==> src/rtl/spgd_seq_ctrl.sv <==
// Iteration sequencer for the two-channel SPGD datapath: perturb, measure J+ and J-, commit U.
// Moore outputs decoded from the registered state; one shared counter times settle and ADC waits.
module spgd_seq_ctrl #(
  parameter int CNT_WIDTH = 32
) (
  input  logic                 ADC_CLK,
  input  logic                 RST_N,
  input  logic                 SYS_EN,
  input  logic                 ADC_DONE,
  input  logic [CNT_WIDTH-1:0] SETTLE_TIME,
  input  logic [CNT_WIDTH-1:0] ADC_TIMEOUT,
  input  logic [CNT_WIDTH-1:0] ITER_LIMIT,
  output logic                 ADC_EN,
  output logic                 REG_RST,
  output logic                 RNG_CLK,
  output logic                 DELTA_U_WRT,
  output logic                 J_P_WRT,
  output logic                 J_M_WRT,
  output logic                 U_WRT,
  output logic [1:0]           DAC_SEL,
  output logic [3:0]           FSM_STATE,
  output logic [CNT_WIDTH-1:0] ITER_CNT,
  output logic                 BUSY,
  output logic                 ERR
);

  localparam logic [3:0] S_IDLE     = 4'd0;
  localparam logic [3:0] S_CLEAR    = 4'd1;
  localparam logic [3:0] S_NEW_PERT = 4'd2;
  localparam logic [3:0] S_SET_P    = 4'd3;
  localparam logic [3:0] S_SETTLE_P = 4'd4;
  localparam logic [3:0] S_MEAS_P   = 4'd5;
  localparam logic [3:0] S_LATCH_P  = 4'd6;
  localparam logic [3:0] S_SET_M    = 4'd7;
  localparam logic [3:0] S_SETTLE_M = 4'd8;
  localparam logic [3:0] S_MEAS_M   = 4'd9;
  localparam logic [3:0] S_LATCH_M  = 4'd10;
  localparam logic [3:0] S_UPDATE   = 4'd11;
  localparam logic [3:0] S_DONE     = 4'd12;
  localparam logic [3:0] S_FAULT    = 4'd13;

  localparam logic [CNT_WIDTH-1:0] CNT_ZERO = {CNT_WIDTH{1'b0}};
  localparam logic [CNT_WIDTH-1:0] CNT_ONE  = {{(CNT_WIDTH-1){1'b0}}, 1'b1};
  localparam logic [CNT_WIDTH-1:0] CNT_MAX  = {CNT_WIDTH{1'b1}};

  logic [3:0]           state_q, state_d;
  logic [CNT_WIDTH-1:0] cnt_q, cnt_d;
  logic [CNT_WIDTH-1:0] iter_q, iter_d;
  logic                 err_q, err_d;
  logic [CNT_WIDTH-1:0] settle_load_s;
  logic [CNT_WIDTH-1:0] iter_inc_s;
  logic                 tmo_hit_s;

  // A zero settle time still spends one cycle in the settle state.
  assign settle_load_s = (SETTLE_TIME == CNT_ZERO) ? CNT_ONE : SETTLE_TIME;
  assign iter_inc_s    = iter_q + CNT_ONE;
  // cnt_q counts completed MEAS cycles, so the last allowed cycle is ADC_TIMEOUT-1.
  assign tmo_hit_s     = (ADC_TIMEOUT != CNT_ZERO) && (cnt_q >= (ADC_TIMEOUT - CNT_ONE));

  always_comb begin
    state_d = state_q;
    cnt_d   = cnt_q;
    iter_d  = iter_q;
    err_d   = err_q;
    if (!SYS_EN) begin
      state_d = S_IDLE;
      cnt_d   = CNT_ZERO;
      err_d   = 1'b0;
    end else begin
      case (state_q)
        S_IDLE: begin
          state_d = S_CLEAR;
          err_d   = 1'b0;
        end
        S_CLEAR: begin
          iter_d  = CNT_ZERO;
          state_d = S_NEW_PERT;
        end
        S_NEW_PERT: state_d = S_SET_P;
        S_SET_P: begin
          cnt_d   = settle_load_s;
          state_d = S_SETTLE_P;
        end
        S_SETTLE_P, S_SETTLE_M: begin
          if (cnt_q <= CNT_ONE) begin
            cnt_d   = CNT_ZERO;
            state_d = (state_q == S_SETTLE_P) ? S_MEAS_P : S_MEAS_M;
          end else begin
            cnt_d   = cnt_q - CNT_ONE;
          end
        end
        S_MEAS_P, S_MEAS_M: begin
          if (ADC_DONE) begin
            cnt_d   = CNT_ZERO;
            state_d = (state_q == S_MEAS_P) ? S_LATCH_P : S_LATCH_M;
          end else if (tmo_hit_s) begin
            cnt_d   = CNT_ZERO;
            err_d   = 1'b1;
            state_d = S_FAULT;
          end else begin
            cnt_d   = cnt_q + CNT_ONE;
          end
        end
        S_LATCH_P: state_d = S_SET_M;
        S_SET_M: begin
          cnt_d   = settle_load_s;
          state_d = S_SETTLE_M;
        end
        S_LATCH_M: state_d = S_UPDATE;
        S_UPDATE: begin
          iter_d = (iter_q == CNT_MAX) ? iter_q : iter_inc_s;
          if ((ITER_LIMIT != CNT_ZERO) && (iter_inc_s == ITER_LIMIT)) begin
            state_d = S_DONE;
          end else begin
            state_d = S_NEW_PERT;
          end
        end
        S_DONE:  state_d = S_DONE;
        S_FAULT: state_d = S_FAULT;
        default: state_d = S_IDLE;
      endcase
    end
  end

  always_ff @(posedge ADC_CLK or negedge RST_N) begin
    if (!RST_N) begin
      state_q <= S_IDLE;
      cnt_q   <= CNT_ZERO;
      iter_q  <= CNT_ZERO;
      err_q   <= 1'b0;
    end else begin
      state_q <= state_d;
      cnt_q   <= cnt_d;
      iter_q  <= iter_d;
      err_q   <= err_d;
    end
  end

  always_comb begin
    ADC_EN      = 1'b0;
    REG_RST     = 1'b0;
    RNG_CLK     = 1'b0;
    DELTA_U_WRT = 1'b0;
    J_P_WRT     = 1'b0;
    J_M_WRT     = 1'b0;
    U_WRT       = 1'b0;
    DAC_SEL     = 2'd0;
    BUSY        = 1'b1;
    case (state_q)
      S_IDLE:     BUSY = 1'b0;
      S_CLEAR:    REG_RST = 1'b1;
      S_NEW_PERT: RNG_CLK = 1'b1;
      S_SET_P: begin
        DELTA_U_WRT = 1'b1;
        DAC_SEL     = 2'd1;
      end
      S_SETTLE_P: DAC_SEL = 2'd1;
      S_MEAS_P: begin
        ADC_EN  = 1'b1;
        DAC_SEL = 2'd1;
      end
      S_LATCH_P: begin
        J_P_WRT = 1'b1;
        DAC_SEL = 2'd1;
      end
      S_SET_M, S_SETTLE_M: DAC_SEL = 2'd2;
      S_MEAS_M: begin
        ADC_EN  = 1'b1;
        DAC_SEL = 2'd2;
      end
      S_LATCH_M: begin
        J_M_WRT = 1'b1;
        DAC_SEL = 2'd2;
      end
      S_UPDATE:   U_WRT = 1'b1;
      S_DONE:     BUSY = 1'b0;
      S_FAULT:    BUSY = 1'b0;
      default:    BUSY = 1'b0;
    endcase
  end

  assign FSM_STATE = state_q;
  assign ITER_CNT  = iter_q;
  assign ERR       = err_q;

endmodule

==> config.mk <==
export PLATFORM = ihp-sg13g2
export DESIGN_NAME = spgd_seq_ctrl
export DESIGN_NICKNAME = d
export VERILOG_FILES = /design/src/rtl/spgd_seq_ctrl.sv
export SDC_FILE = /design/constraint.sdc
export NUM_CORES = 1
export LEC_CHECK = 0
export BUFFER_PORTS_ARGS = -buffer_cell sg13g2_buf_2
export CAP_MARGIN = 10
export CORE_UTILIZATION = 40
export DETAILED_ROUTE_END_ITERATION = 12
export PLACE_DENSITY = 0.68
export SLEW_MARGIN = 20
export SYNTH_ARGS = -nofsm -noshare
export SYNTH_HDL_FRONTEND = slang
export SYNTH_SLANG_ARGS = --single-unit
export TNS_END_PERCENT = 50
==> constraint.sdc <==
create_clock -name ADC_CLK -period 2.6 [get_ports ADC_CLK]
set_clock_uncertainty 0.2 [all_clocks]
set_input_delay 0.26 -clock ADC_CLK [delete_from_list [all_inputs] [get_ports ADC_CLK]]
set_output_delay 0.26 -clock ADC_CLK [all_outputs]
set_load 0.02 [all_outputs]
## After elaboration in Yosys (flattened, before gate mapping)

Index checks and enable logic that the tools add are counted.

| operators by class | value |
|---|---|
| add/subtract/negate cells | 4 |
| $lt $le $gt $ge | 2 |
| equal/unequal tests | 22 |
| muxes and demuxes | 29 |
| reduce and logical (&&, ||, !) cells | 16 |

Operators with widths:

| cell | count |
|---|---|
| 32-bit two-way mux | 6 |
| 32-bit one-hot mux with 3 select lines | 1 |
| 32-bit by 1-bit adder with 32-bit output (second input constant) | 2 |
| 32-bit one-hot mux with 2 select lines | 1 |
| 32-bit nonzero test | 2 |
| 32-bit by 1-bit subtractor with 32-bit output (second input constant) | 2 |
| 4-bit one-hot mux with 12 select lines | 1 |
| 32-bit == test | 1 |
| 32-bit == test (second input constant) | 1 |
| 32-bit greater-or-equal comparator | 1 |
| 32-bit by 1-bit less-or-equal comparator with 1-bit output (second input constant) | 1 |
| 32-bit zero test | 1 |
| 4-bit two-way mux | 7 |
| 4-bit == test (second input constant) | 6 |
| 4-bit by 3-bit == test with 1-bit output (second input constant) | 4 |
| 1-bit two-way mux | 11 |
| 11-bit OR reduction | 1 |
| 4-bit by 2-bit == test with 1-bit output (second input constant) | 2 |
| 4-bit OR reduction | 2 |
| 3-bit by 2-bit inequality test with 1-bit output (second input constant) | 2 |
| 3-bit inequality test (second input constant) | 2 |
| 3-bit AND reduction | 2 |
| 2-bit OR reduction | 3 |
| 4-bit by 1-bit == test with 1-bit output (second input constant) | 1 |
| other kinds (9) | 10 |

| storage, ports and cells | value |
|---|---|
| flip-flop bits (word level) | 69 |
| bits of input ports | 100 |
| output and inout bits | 47 |
| word-level logic and storage cells | 77 |

## Depth between registers and ports, before layout

Gate-level depths: netlist of run 1.

| logic depth | value |
|---|---|
| depth in word-level cells | 7 |
| depth in mapped cells | 16 |

## Least setup slack after synthesis of run 1

Ideal clock, no wire load.

| path | value |
|---|---|
| path type | flip-flop to flip-flop |
| from | register iter_q[2], in the netlist ITER_CNT[2] |
| to | register state_q[3], in the netlist FSM_STATE[3] |
| data arrival time | 2077 ps |
| required time | 2265 ps |
| path slack | 188 ps |
| cell stages (with the launch flop) | 16 |
| path buffers | 4 |
| period minus slack after synthesis | 2412 ps |
| path through | dfrbpq_1 -> buf_1 -> and3_1 -> buf_2 -> nand3_1 -> buf_1 -> nor3_1 -> and3_1 -> buf_1 -> xnor2_1 -> nand3_1 -> nor4_1 -> nand4_1 -> or2_1 -> and4_1 -> nor4_2 |

| on the way | value |
|---|---|
| word-level cells in the longest chain between the ends | 6 |

RTL lines:

| what | line | RTL |
|---|---|---|
| start, declared | 48 | `logic [CNT_WIDTH-1:0] iter_q, iter_d;` |
| start signal, assigned | 134 | `iter_q <= iter_d;` |
| 32-bit by 1-bit adder with 32-bit output | 56 | `assign iter_inc_s = iter_q + CNT_ONE;` |
| 32-bit == test | 112 | `if ((ITER_LIMIT != CNT_ZERO) && (iter_inc_s == ITER_LIMIT)) begin` |
| 1-bit logical AND | 112 |  |
| 4-bit two-way mux | 112 |  |
| 4-bit one-hot mux with 12 select lines | 70 | `case (state_q)` |
| 4-bit two-way mux | 65 | `if (!SYS_EN) begin` |
| end signal, assigned | 132 | `state_q <= state_d;` |
| end, declared | 46 | `logic [3:0] state_q, state_d;` |

Every way passes these cells.
A chain may end at the register's enable or synchronous reset.

## Final worst setup path of run 1

| path | value |
|---|---|
| from | register cnt_q[2] |
| to | register cnt_q[14] |

| on the way | value |
|---|---|
| word-level cells in the longest chain between the ends | 6 |
| elaborated cells on any way between the ends | 10 |

RTL lines:

| what | line | RTL |
|---|---|---|
| start, declared | 47 | `logic [CNT_WIDTH-1:0] cnt_q, cnt_d;` |
| start signal, assigned | 133 | `cnt_q <= cnt_d;` |
| 32-bit greater-or-equal comparator | 58 | `assign tmo_hit_s = (ADC_TIMEOUT != CNT_ZERO) && (cnt_q >= (ADC_TIMEOUT - CNT_ONE));` |
| 1-bit logical AND | 58 |  |
| 32-bit two-way mux | 96 | `end else if (tmo_hit_s) begin` |
| 32-bit two-way mux | 93 | `if (ADC_DONE) begin` |
| 32-bit one-hot mux with 3 select lines * | 70 |  |
| 32-bit two-way mux * | 65 |  |

Mark *: on every way between the ends. The rest lies on a longest branch, timed or not.

==> flow_summary.ini, run 1 <==
[synth]
synth.distinct_cells = 32
yosys_warnings = 1
yosys.area.top_type = dfrbpq_1
yosys-top-cells-count = o21ai_1, buf_1, nand2_1
synth_area_leaders = dfrbpq_1, o21ai_1, buf_1
synth_flop_cell = dfrbpq_1
yosys.area.top_type_share_pct = 23.3
syn-num-nets = 1319
synth_cells = 1219
ys_seq_area_share_pct = 23.3
synthesis.area_um2 = 14500
yosysMostFrequentCell = o21ai_1
yosys_register_bits = 69
syn_avg_cell_area_um2 = 11.9

[sta]
setup_violations = 0
rsz0062_at_grt = yes
fin_ws_ns = 0.130
hold_viol = 0
fmaxAchievable_mhz = 405
post-route-period-util_pct = 95.0
maxSlewViolCount = 0
tns_ns = 0
maxSlewHeadroom_pct = 83.1
drv_fanout = 1
hold_slack_ns = 0.0420
finalCriticalPeriod_ns = 2.47
worstMarginPinSlew_ns = 0.423

[cells_and_area]
final_core_util_pct = 47.9
final_layout_size_suffix_gt1_share_pct = 13.8
fillers = 2297
final_nets = 1562
area_growth_pct = 18.5
diodes = 0

[run]
drv_cap = 0

[routing]
route.antenna.remaining_nets = 0
dr.pass1.iters = 5
routed_wl_mm = 40.1
vias = 9784
wl_per_cell_um = 27.3
viasPerCell = 6.65
drtIter0Drc = 618
drc_errors = 0

[global_routing]
antenna_found_initial = 0
grt_pass1_vias = 9532
overflow = 0
grt_pass1_wl_mm = 61.9
grt_use_total_pct = 10.2
grt_max_degree = 17

[placed_design]
hpwlAfterDp_mm = 32.5
io_buffers = 146
dpl_worst_slack_ns = -0.111
place.gp.congestion = 0.562

[critical_path]
reg2reg_from = cnt_q[2]
critPathRequiredTime_ns = 2.57
end_kind = flop
crit_path_max_fanout = 7
cp-start-kind = flop
worstPathArrival_ns = 2.44
cp-startpoint = cnt_q[2]
crit_type = flop to flop

[power]
ir_drop_mv = 6.53
power.density_nw_per_um2 = 290
total_power_uw = 5000
leakage_uw = 1.23

[floorplan]
n_tap_cell = 0
start_util_pct = 40.5
die-area_um2 = 50900
ios = 147
die_y_um = 226
coreArea_um2 = 35900
num_rows = 50
dieWidth_um = 226

[min_path]
hold_path_class = primary input to asynchronous set/reset pin

[cts]
clock_latency_ns = 0.30
cts_buffer_depth = 2
clk_pin_slew_ns = 0.03
h-tree-depth = 4
cts.sinks = 69
cts_buffers = 17
root_buffer = buf_8
cts_tree = done

[status]
violations = fanout limit
outcome = finished with violations
-- power breakdown --
group	internal [µW]	total (µW)	switching, µW
Sequential	1690	1870	180
Combinational	683	1790	1110
Clock	933	1340	406
Total	3300	5000	1690
-- state kept, by name, summed over array words and instances, names as in the netlist --
| register | count |
|---|---|
| ITER_CNT | 32 |
| cnt_q | 32 |
| FSM_STATE | 4 |
| ERR | 1 |
-- critical path, stage by stage, from the launching register on --
cell	delay [ns]
dfrbpq_1	0.24
buf_1	0.17
nand3_1	0.16
nand2_1	0.06
a221oi_1	0.04
a21o_1	0.14
a221oi_1	0.26
o21ai_1	0.13
and2_1	0.11
o21ai_1	0.15
buf_2	0.13
a21o_1	0.24
buf_8	0.14
or4_1	0.09
nand3_1	0.09
-- placed cells by master, fill, tap and decap left out, types with 52 or more instances in the layout --
cell type  instances
dfrbpq_1          69
a21oi_1           87
nand4_1           61
nand2_1           96
buf_2            163
nand3_1           57
inv_1             64
nor2_1            89
nor3_1            52
o21ai_1          133
buf_1            195
nor4_1            53
-- per-stage QoR --
step           cell area, µm²  cells
6_report                17200   1471
5_1_grt                 17200   1471
4_1_cts                 17200   1469
3_5_place_dp            16400   1440
3_3_place_gp            16400   1440
2_1_floorplan           14500   1219
-- cell type report --
type | instances | area [µm²] | share of cell area (%)
Clock buffer | 17 | 749 | 4.35
Clock inverter | 11 | 59.9 | 0.348
Inverter | 54 | 296 | 1.72
Multi-Input combinational cell | 948 | 9610 | 55.8
Sequential cell | 69 | 3380 | 19.6
Timing Repair Buffer | 372 | 3140 | 18.2
-- per-layer routing --
layer | track usage (%) | part of all wire (%) | vias to the layer above | wire [µm]
Metal5 | 0 | 0.030 | - | 12
Metal1 | - | - | 4910 | -
Metal4 | 0.310 | 5.3 | 2 | 2130
Metal3 | 16.2 | 45 | 325 | 18000
Metal2 | 25.3 | 50 | 4547 | 20000
-- final timing paths --
check	endpoint	slack, ns	cells after the start
min in group ADC_CLK	cnt_q[10]	0.05	3
max in group asynchronous	cnt_q[26]	1.46	4
worst max register to register	cnt_q[14]	0.13	14
worst min register to register	ERR	0.12	2
worst max-delay path	cnt_q[14]	0.13	14
worst min-delay path	cnt_q[31]	0.04	1
-- repair_timing --
item,4_1_cts,5_1_grt
hold endpoints to repair,2,0
setup buffers,0,2
endpoints found under the setup margin,0,12
hold buffers,1,0
gates resized for setup,0,1
-- cells by family after synthesis --
family	share of synthesized area [%]
and+or+nand+nor	37.9
AOI/OAI and AO/OA	20.3
buffers and inverters	10.7
DFF	23.3
xor gates and xnor gates	6.39
muxes	1.37
No activity file was read; power rests on OpenSTA's default activity.
==> run 2, diff against run 1 <==
--- a/config.mk
+++ b/config.mk
@@ -10,6 +10,7 @@
 export CORE_UTILIZATION = 40
 export DETAILED_ROUTE_END_ITERATION = 12
 export PLACE_DENSITY = 0.68
+export SETUP_SLACK_MARGIN = 0.5
 export SLEW_MARGIN = 20
 export SYNTH_ARGS = -nofsm -noshare
 export SYNTH_HDL_FRONTEND = slang
==> flow_summary.ini, run 2 (same netlist as run 1, synthesis figures left out) <==
[status]
outcome = finished with violations
violations = fanout limit

[sta]
post-route-period-util_pct = 89.6
maxSlewViolCount = 0
rsz0062_at_grt = yes
setup_violations = 0
worstMarginPinSlew_ns = 0.377
hold_viol = 0
tns_ns = 0
fmaxAchievable_mhz = 429
finalCriticalPeriod_ns = 2.33
drv_fanout = 1
maxSlewHeadroom_pct = 85.0
hold_slack_ns = 0.0399
fin_ws_ns = 0.269

[critical_path]
critPathRequiredTime_ns = 2.57
cp-start-kind = primary input
r2r_slack_ns = 0.31
worstRegToRegCells = 13
critPathMostFrequentCell = nor4_2
worstPathArrival_ns = 2.31
crit_end = cnt_q[15]
path_cells = buf_16 -> nor4_2 -> buf_8 -> nand3_1 -> buf_1 -> nor4_2 -> or3_1 -> buf_1 -> nand3_1 -> nor4_2 -> and2_1 -> o21ai_1 -> buf_2 -> a21o_2 -> buf_8 -> nor4_1 -> nand3b_1
cp_slowest_cell = nor4_2
crit_type = primary input to flop
crit_path_max_fanout = 5
reg2reg_from = cnt_q[3]
cp-startpoint = ADC_TIMEOUT[1]
cpPeakStageDelay_ns = 0.21
end_kind = flop
r2r_end = cnt_q[29]

[placed_design]
dpl_worst_slack_ns = -0.0742
hpwlAfterDp_mm = 33.1
io_buffers = 146
place.gp.congestion = 0.500

[routing]
route.antenna.remaining_nets = 0
dr.pass1.iters = 4
drc_errors = 0
routed_wl_mm = 41.8
wl_per_cell_um = 27.4
viasPerCell = 6.65
vias = 10100
drtIter0Drc = 813

[power]
ir_drop_mv = 5.36
total_power_uw = 5190
power.density_nw_per_um2 = 282
leakage_uw = 1.19

[run]
drv_cap = 0

[cts]
cts_buffers = 17
clock_latency_ns = 0.30
clk_pin_slew_ns = 0.03
cts.sinks = 69
h-tree-depth = 4
root_buffer = buf_8
cts_tree = done
cts_buffer_depth = 2

[cells_and_area]
final_layout_size_suffix_gt1_share_pct = 18.8
mostFrequentLayoutCell = buf_1
multi_input_area_um2 = 9870
regArea_um2 = 3390
fillers = 2193
final_nets = 1610
final_cell_mix = buf_1, buf_2, o21ai_1
diodes = 0
area_growth_pct = 26.6

[floorplan]
die-area_um2 = 50900
coreArea_um2 = 35900
n_tap_cell = 0
ios = 147
num_rows = 50
dieWidth_um = 226
start_util_pct = 40.5
die_y_um = 226

[global_routing]
grt_pass1_wl_mm = 63.6
overflow = 0
antenna_found_initial = 0
grt_pass1_vias = 9511
grt_max_degree = 17
grt_use_total_pct = 10.5

[min_path]
hold_path_class = primary input to flop
[run 2: through the flow]
stage	std cells	utilization [%]	instance area, µm²
after floorplan	1219	-	14700
after global placement	1415	45.1	16200
after detailed placement	1415	45.1	16200
after CTS	1503	50.0	17900
after global routing	1523	51.2	18400
final	1523	51.2	18400
[run 2: final cells by class]
class / count / area share, %
inverter: 54 / 1.65
sequential: 69 / 18.4
timing repair buffer: 420 / 21.8
clock buffer: 21 / 4.23
multi-input combinational: 948 / 53.6
clock inverter: 11 / 0.325
[run 2: timing repair]
| action | in CTS | in global routing |
|---|---|---|
| hold buffers | 1 | 0 |
| setup buffers | 55 | 20 |
| endpoints found under the hold margin | 4 | 0 |
| endpoints found under the setup margin | 68 | 68 |
| gates resized for setup | 74 | 34 |
| pin swaps | 54 | 30 |
[run 2: power breakdown]
part           total (µW)  switching (µW)  internal (µW)
clock                1360             408            950
combinational        1980            1180            799
sequential           1850             161           1690
[run 2: worst min-delay path by stage]
stage	start	to	slack (ns)	depth (start not counted)
2_1_floorplan	ERR	ERR	0.14	2
3_3_place_gp	ITER_CNT[1]	ITER_CNT[1]	0.12	1
3_5_place_dp	ITER_CNT[2]	ITER_CNT[2]	0.12	2
4_1_cts	SETTLE_TIME[18]	cnt_q[18]	0.02	3
5_1_grt	SETTLE_TIME[10]	cnt_q[10]	0.02	3
6_report	SETTLE_TIME[18]	cnt_q[18]	0.04	3
[run 2: per-layer routing]
layer   vias up  wire length, µm  GRT usage [%]
Metal1     5015                -              -
Metal4        9             2370          0.224
Metal2     4644            21000           26.5
Metal3      459            18400           16.5
Metal5        -               42              0
[run 2: critical path: cells and delay by family]
kind / cells / cell delay, ns
buffers and inverters: 6 / 0.59
AND/OR/NAND/NOR: 9 / 1.18
AO/OA/AOI/OAI: 2 / 0.27
==> run 3, diff against run 2 <==
--- a/config.mk
+++ b/config.mk
@@ -9,7 +9,9 @@
 export CAP_MARGIN = 10
 export CORE_UTILIZATION = 40
 export DETAILED_ROUTE_END_ITERATION = 12
+export GPL_TIMING_DRIVEN = 0
 export PLACE_DENSITY = 0.68
+export RECOVER_POWER = 100
 export SETUP_SLACK_MARGIN = 0.5
 export SLEW_MARGIN = 20
 export SYNTH_ARGS = -nofsm -noshare
==> flow_summary.ini, run 3 (same netlist as run 1, synthesis figures left out) <==
[status]
outcome = finished with violations
violations = fanout limit, setup timing

[critical_path]
critPathRequiredTime_ns = 2.58
cpPeakStageDelay_ns = 0.20
critical_path.top_delay_family = buffers and inverters
end_kind = flop
crit_path_max_fanout = 5
crit_type = flop to flop
cp-start-kind = flop
worstPathArrival_ns = 2.66
worstRegToRegCells = 27
crit_end = cnt_q[4]
r2r_end = cnt_q[4]
cp-startpoint = cnt_q[2]
cp.depth = 27
critPathMostFrequentCell = buf_1
cp_slowest_cell = or4_1
reg2reg_from = cnt_q[2]
crit_buf_inv = 23
r2r_slack_ns = -0.08

[routing]
wl_metal4_mm = 6.43
drc_errors = 0
drtIter0Drc = 1241
viasPerCell = 6.93
wl_metal2_mm = 23.3
route.antenna.remaining_nets = 0
wl_metal3_mm = 23.3
vias = 11700
routed_wl_mm = 53.3
maxUsedRoutingLayer = Metal5
dr.pass1.iters = 5
wl_per_cell_um = 31.7

[global_routing]
antenna_found_initial = 0
grt_use_total_pct = 13.3
grt_max_degree = 17
grt_pass1_vias = 10800
overflow = 0
grt_pass1_wl_mm = 77.9

[power]
total_power_uw = 5740
power.density_nw_per_um2 = 273
ir_drop_mv = 5.71
leakage_uw = 1.10

[sta]
rsz0062_at_grt = yes
maxSlewViolCount = 0
finalCriticalPeriod_ns = 2.68
setup_violations = 6
hold_viol = 0
worstMarginPinSlew_ns = 0.306
fmaxAchievable_mhz = 372
fin_ws_ns = -0.0849
post-route-period-util_pct = 103
drv_fanout = 1
maxSlewHeadroom_pct = 87.8

[floorplan]
dieWidth_um = 226
num_rows = 50
n_tap_cell = 0
die_y_um = 226
coreArea_um2 = 35900
start_util_pct = 40.5
ios = 147
die-area_um2 = 50900

[cts]
cts_buffers = 17
root_buffer = buf_8
cts_buffer_depth = 2
cts.sinks = 69
hold_buffers = 0
clock_latency_ns = 0.30
clk_pin_slew_ns = 0.03
cts_tree = done
h-tree-depth = 4

[placed_design]
hpwlAfterDp_mm = 37.6
io_buffers = 134
place.gp.congestion = 0.505
dpl_cell_area_um2 = 16600
dpl_worst_slack_ns = -1.13

[cells_and_area]
final_cell_mix = buf_1, buf_2, o21ai_1
final_nets = 1768
area_growth_pct = 44.8
final_layout_size_suffix_gt1_share_pct = 20.8
diodes = 0
mostFrequentLayoutCell = buf_1
final_area_um2 = 21000

[run]
drv_cap = 0

[min_path]
hold_path_class = primary input to flop
-- run 3: power breakdown --
part / internal (µW) / switching (µW)
clock network: 951 / 446
registers: 1690 / 55.1
logic: 1060 / 1540
total: 3700 / 2040
-- run 3: per-stage QoR --
| stage | hold slack, ns | setup TNS [ns] | utilization (%) | std cells |
|---|---|---|---|---|
| after detailed placement | 0.138 | -41.85 | 46.3 | 1445 |
| after global placement | 0.130 | -16.22 | 44.4 | 1353 |
| final | 0.0546 | -0.243 | 58.6 | 1681 |
| after CTS | 0.0333 | 0 | 56.6 | 1655 |
| after global routing | 0.0347 | -4.01 | 58.6 | 1681 |
| after floorplan | 0.144 | 0 | - | 1219 |
-- run 3: repair_timing --
action                                  in CTS  in global routing
pin swaps                                  103                 64
setup buffers                              178                 26
endpoints found under the setup margin      69                 69
gates resized for setup                    205                 91
-- run 3: metal layers --
layer,vias to the layer above,global-route usage (%)
Metal5,-,0.0340
Metal4,32,1.26
Metal3,925,21.1
Metal2,5363,32.0
Metal1,5334,-
-- run 3: worst min path at each step --
stage / startpoint / end / slack, ns / depth (start not counted)
2_1_floorplan: ERR / ERR / 0.14 / 2
3_3_place_gp: ERR / ERR / 0.13 / 2
6_report: SETTLE_TIME[18] / cnt_q[18] / 0.05 / 3
3_5_place_dp: ERR / ERR / 0.14 / 2
5_1_grt: SETTLE_TIME[18] / cnt_q[18] / 0.03 / 3
4_1_cts: SETTLE_TIME[18] / cnt_q[18] / 0.03 / 3
-- run 3: area by class of cell --
type	count	area (µm²)
multi-input cells	948	9980
flip-flops and latches	69	3390
fillers	1965	14900
repair buffers	430	4670
clock inverters	11	59.9
inverters	54	307
plain buffers	148	1860
clock buffers	21	778
-- run 3: worst reg2reg max path: stages (launching register included) --
cell,delay (ns)
dfrbpq_1,0.19
buf_2,0.10
buf_8,0.08
nand3_1,0.11
buf_1,0.10
buf_1,0.07
buf_1,0.07
buf_2,0.08
buf_1,0.07
buf_1,0.06
buf_1,0.08
buf_1,0.08
buf_1,0.06
buf_1,0.07
buf_1,0.06
buf_1,0.06
buf_1,0.06
buf_1,0.06
buf_1,0.07
buf_2,0.09
buf_8,0.08
buf_1,0.06
buf_1,0.06
buf_2,0.08
buf_2,0.08
or2_1,0.12
or4_1,0.20
nand3_1,0.06
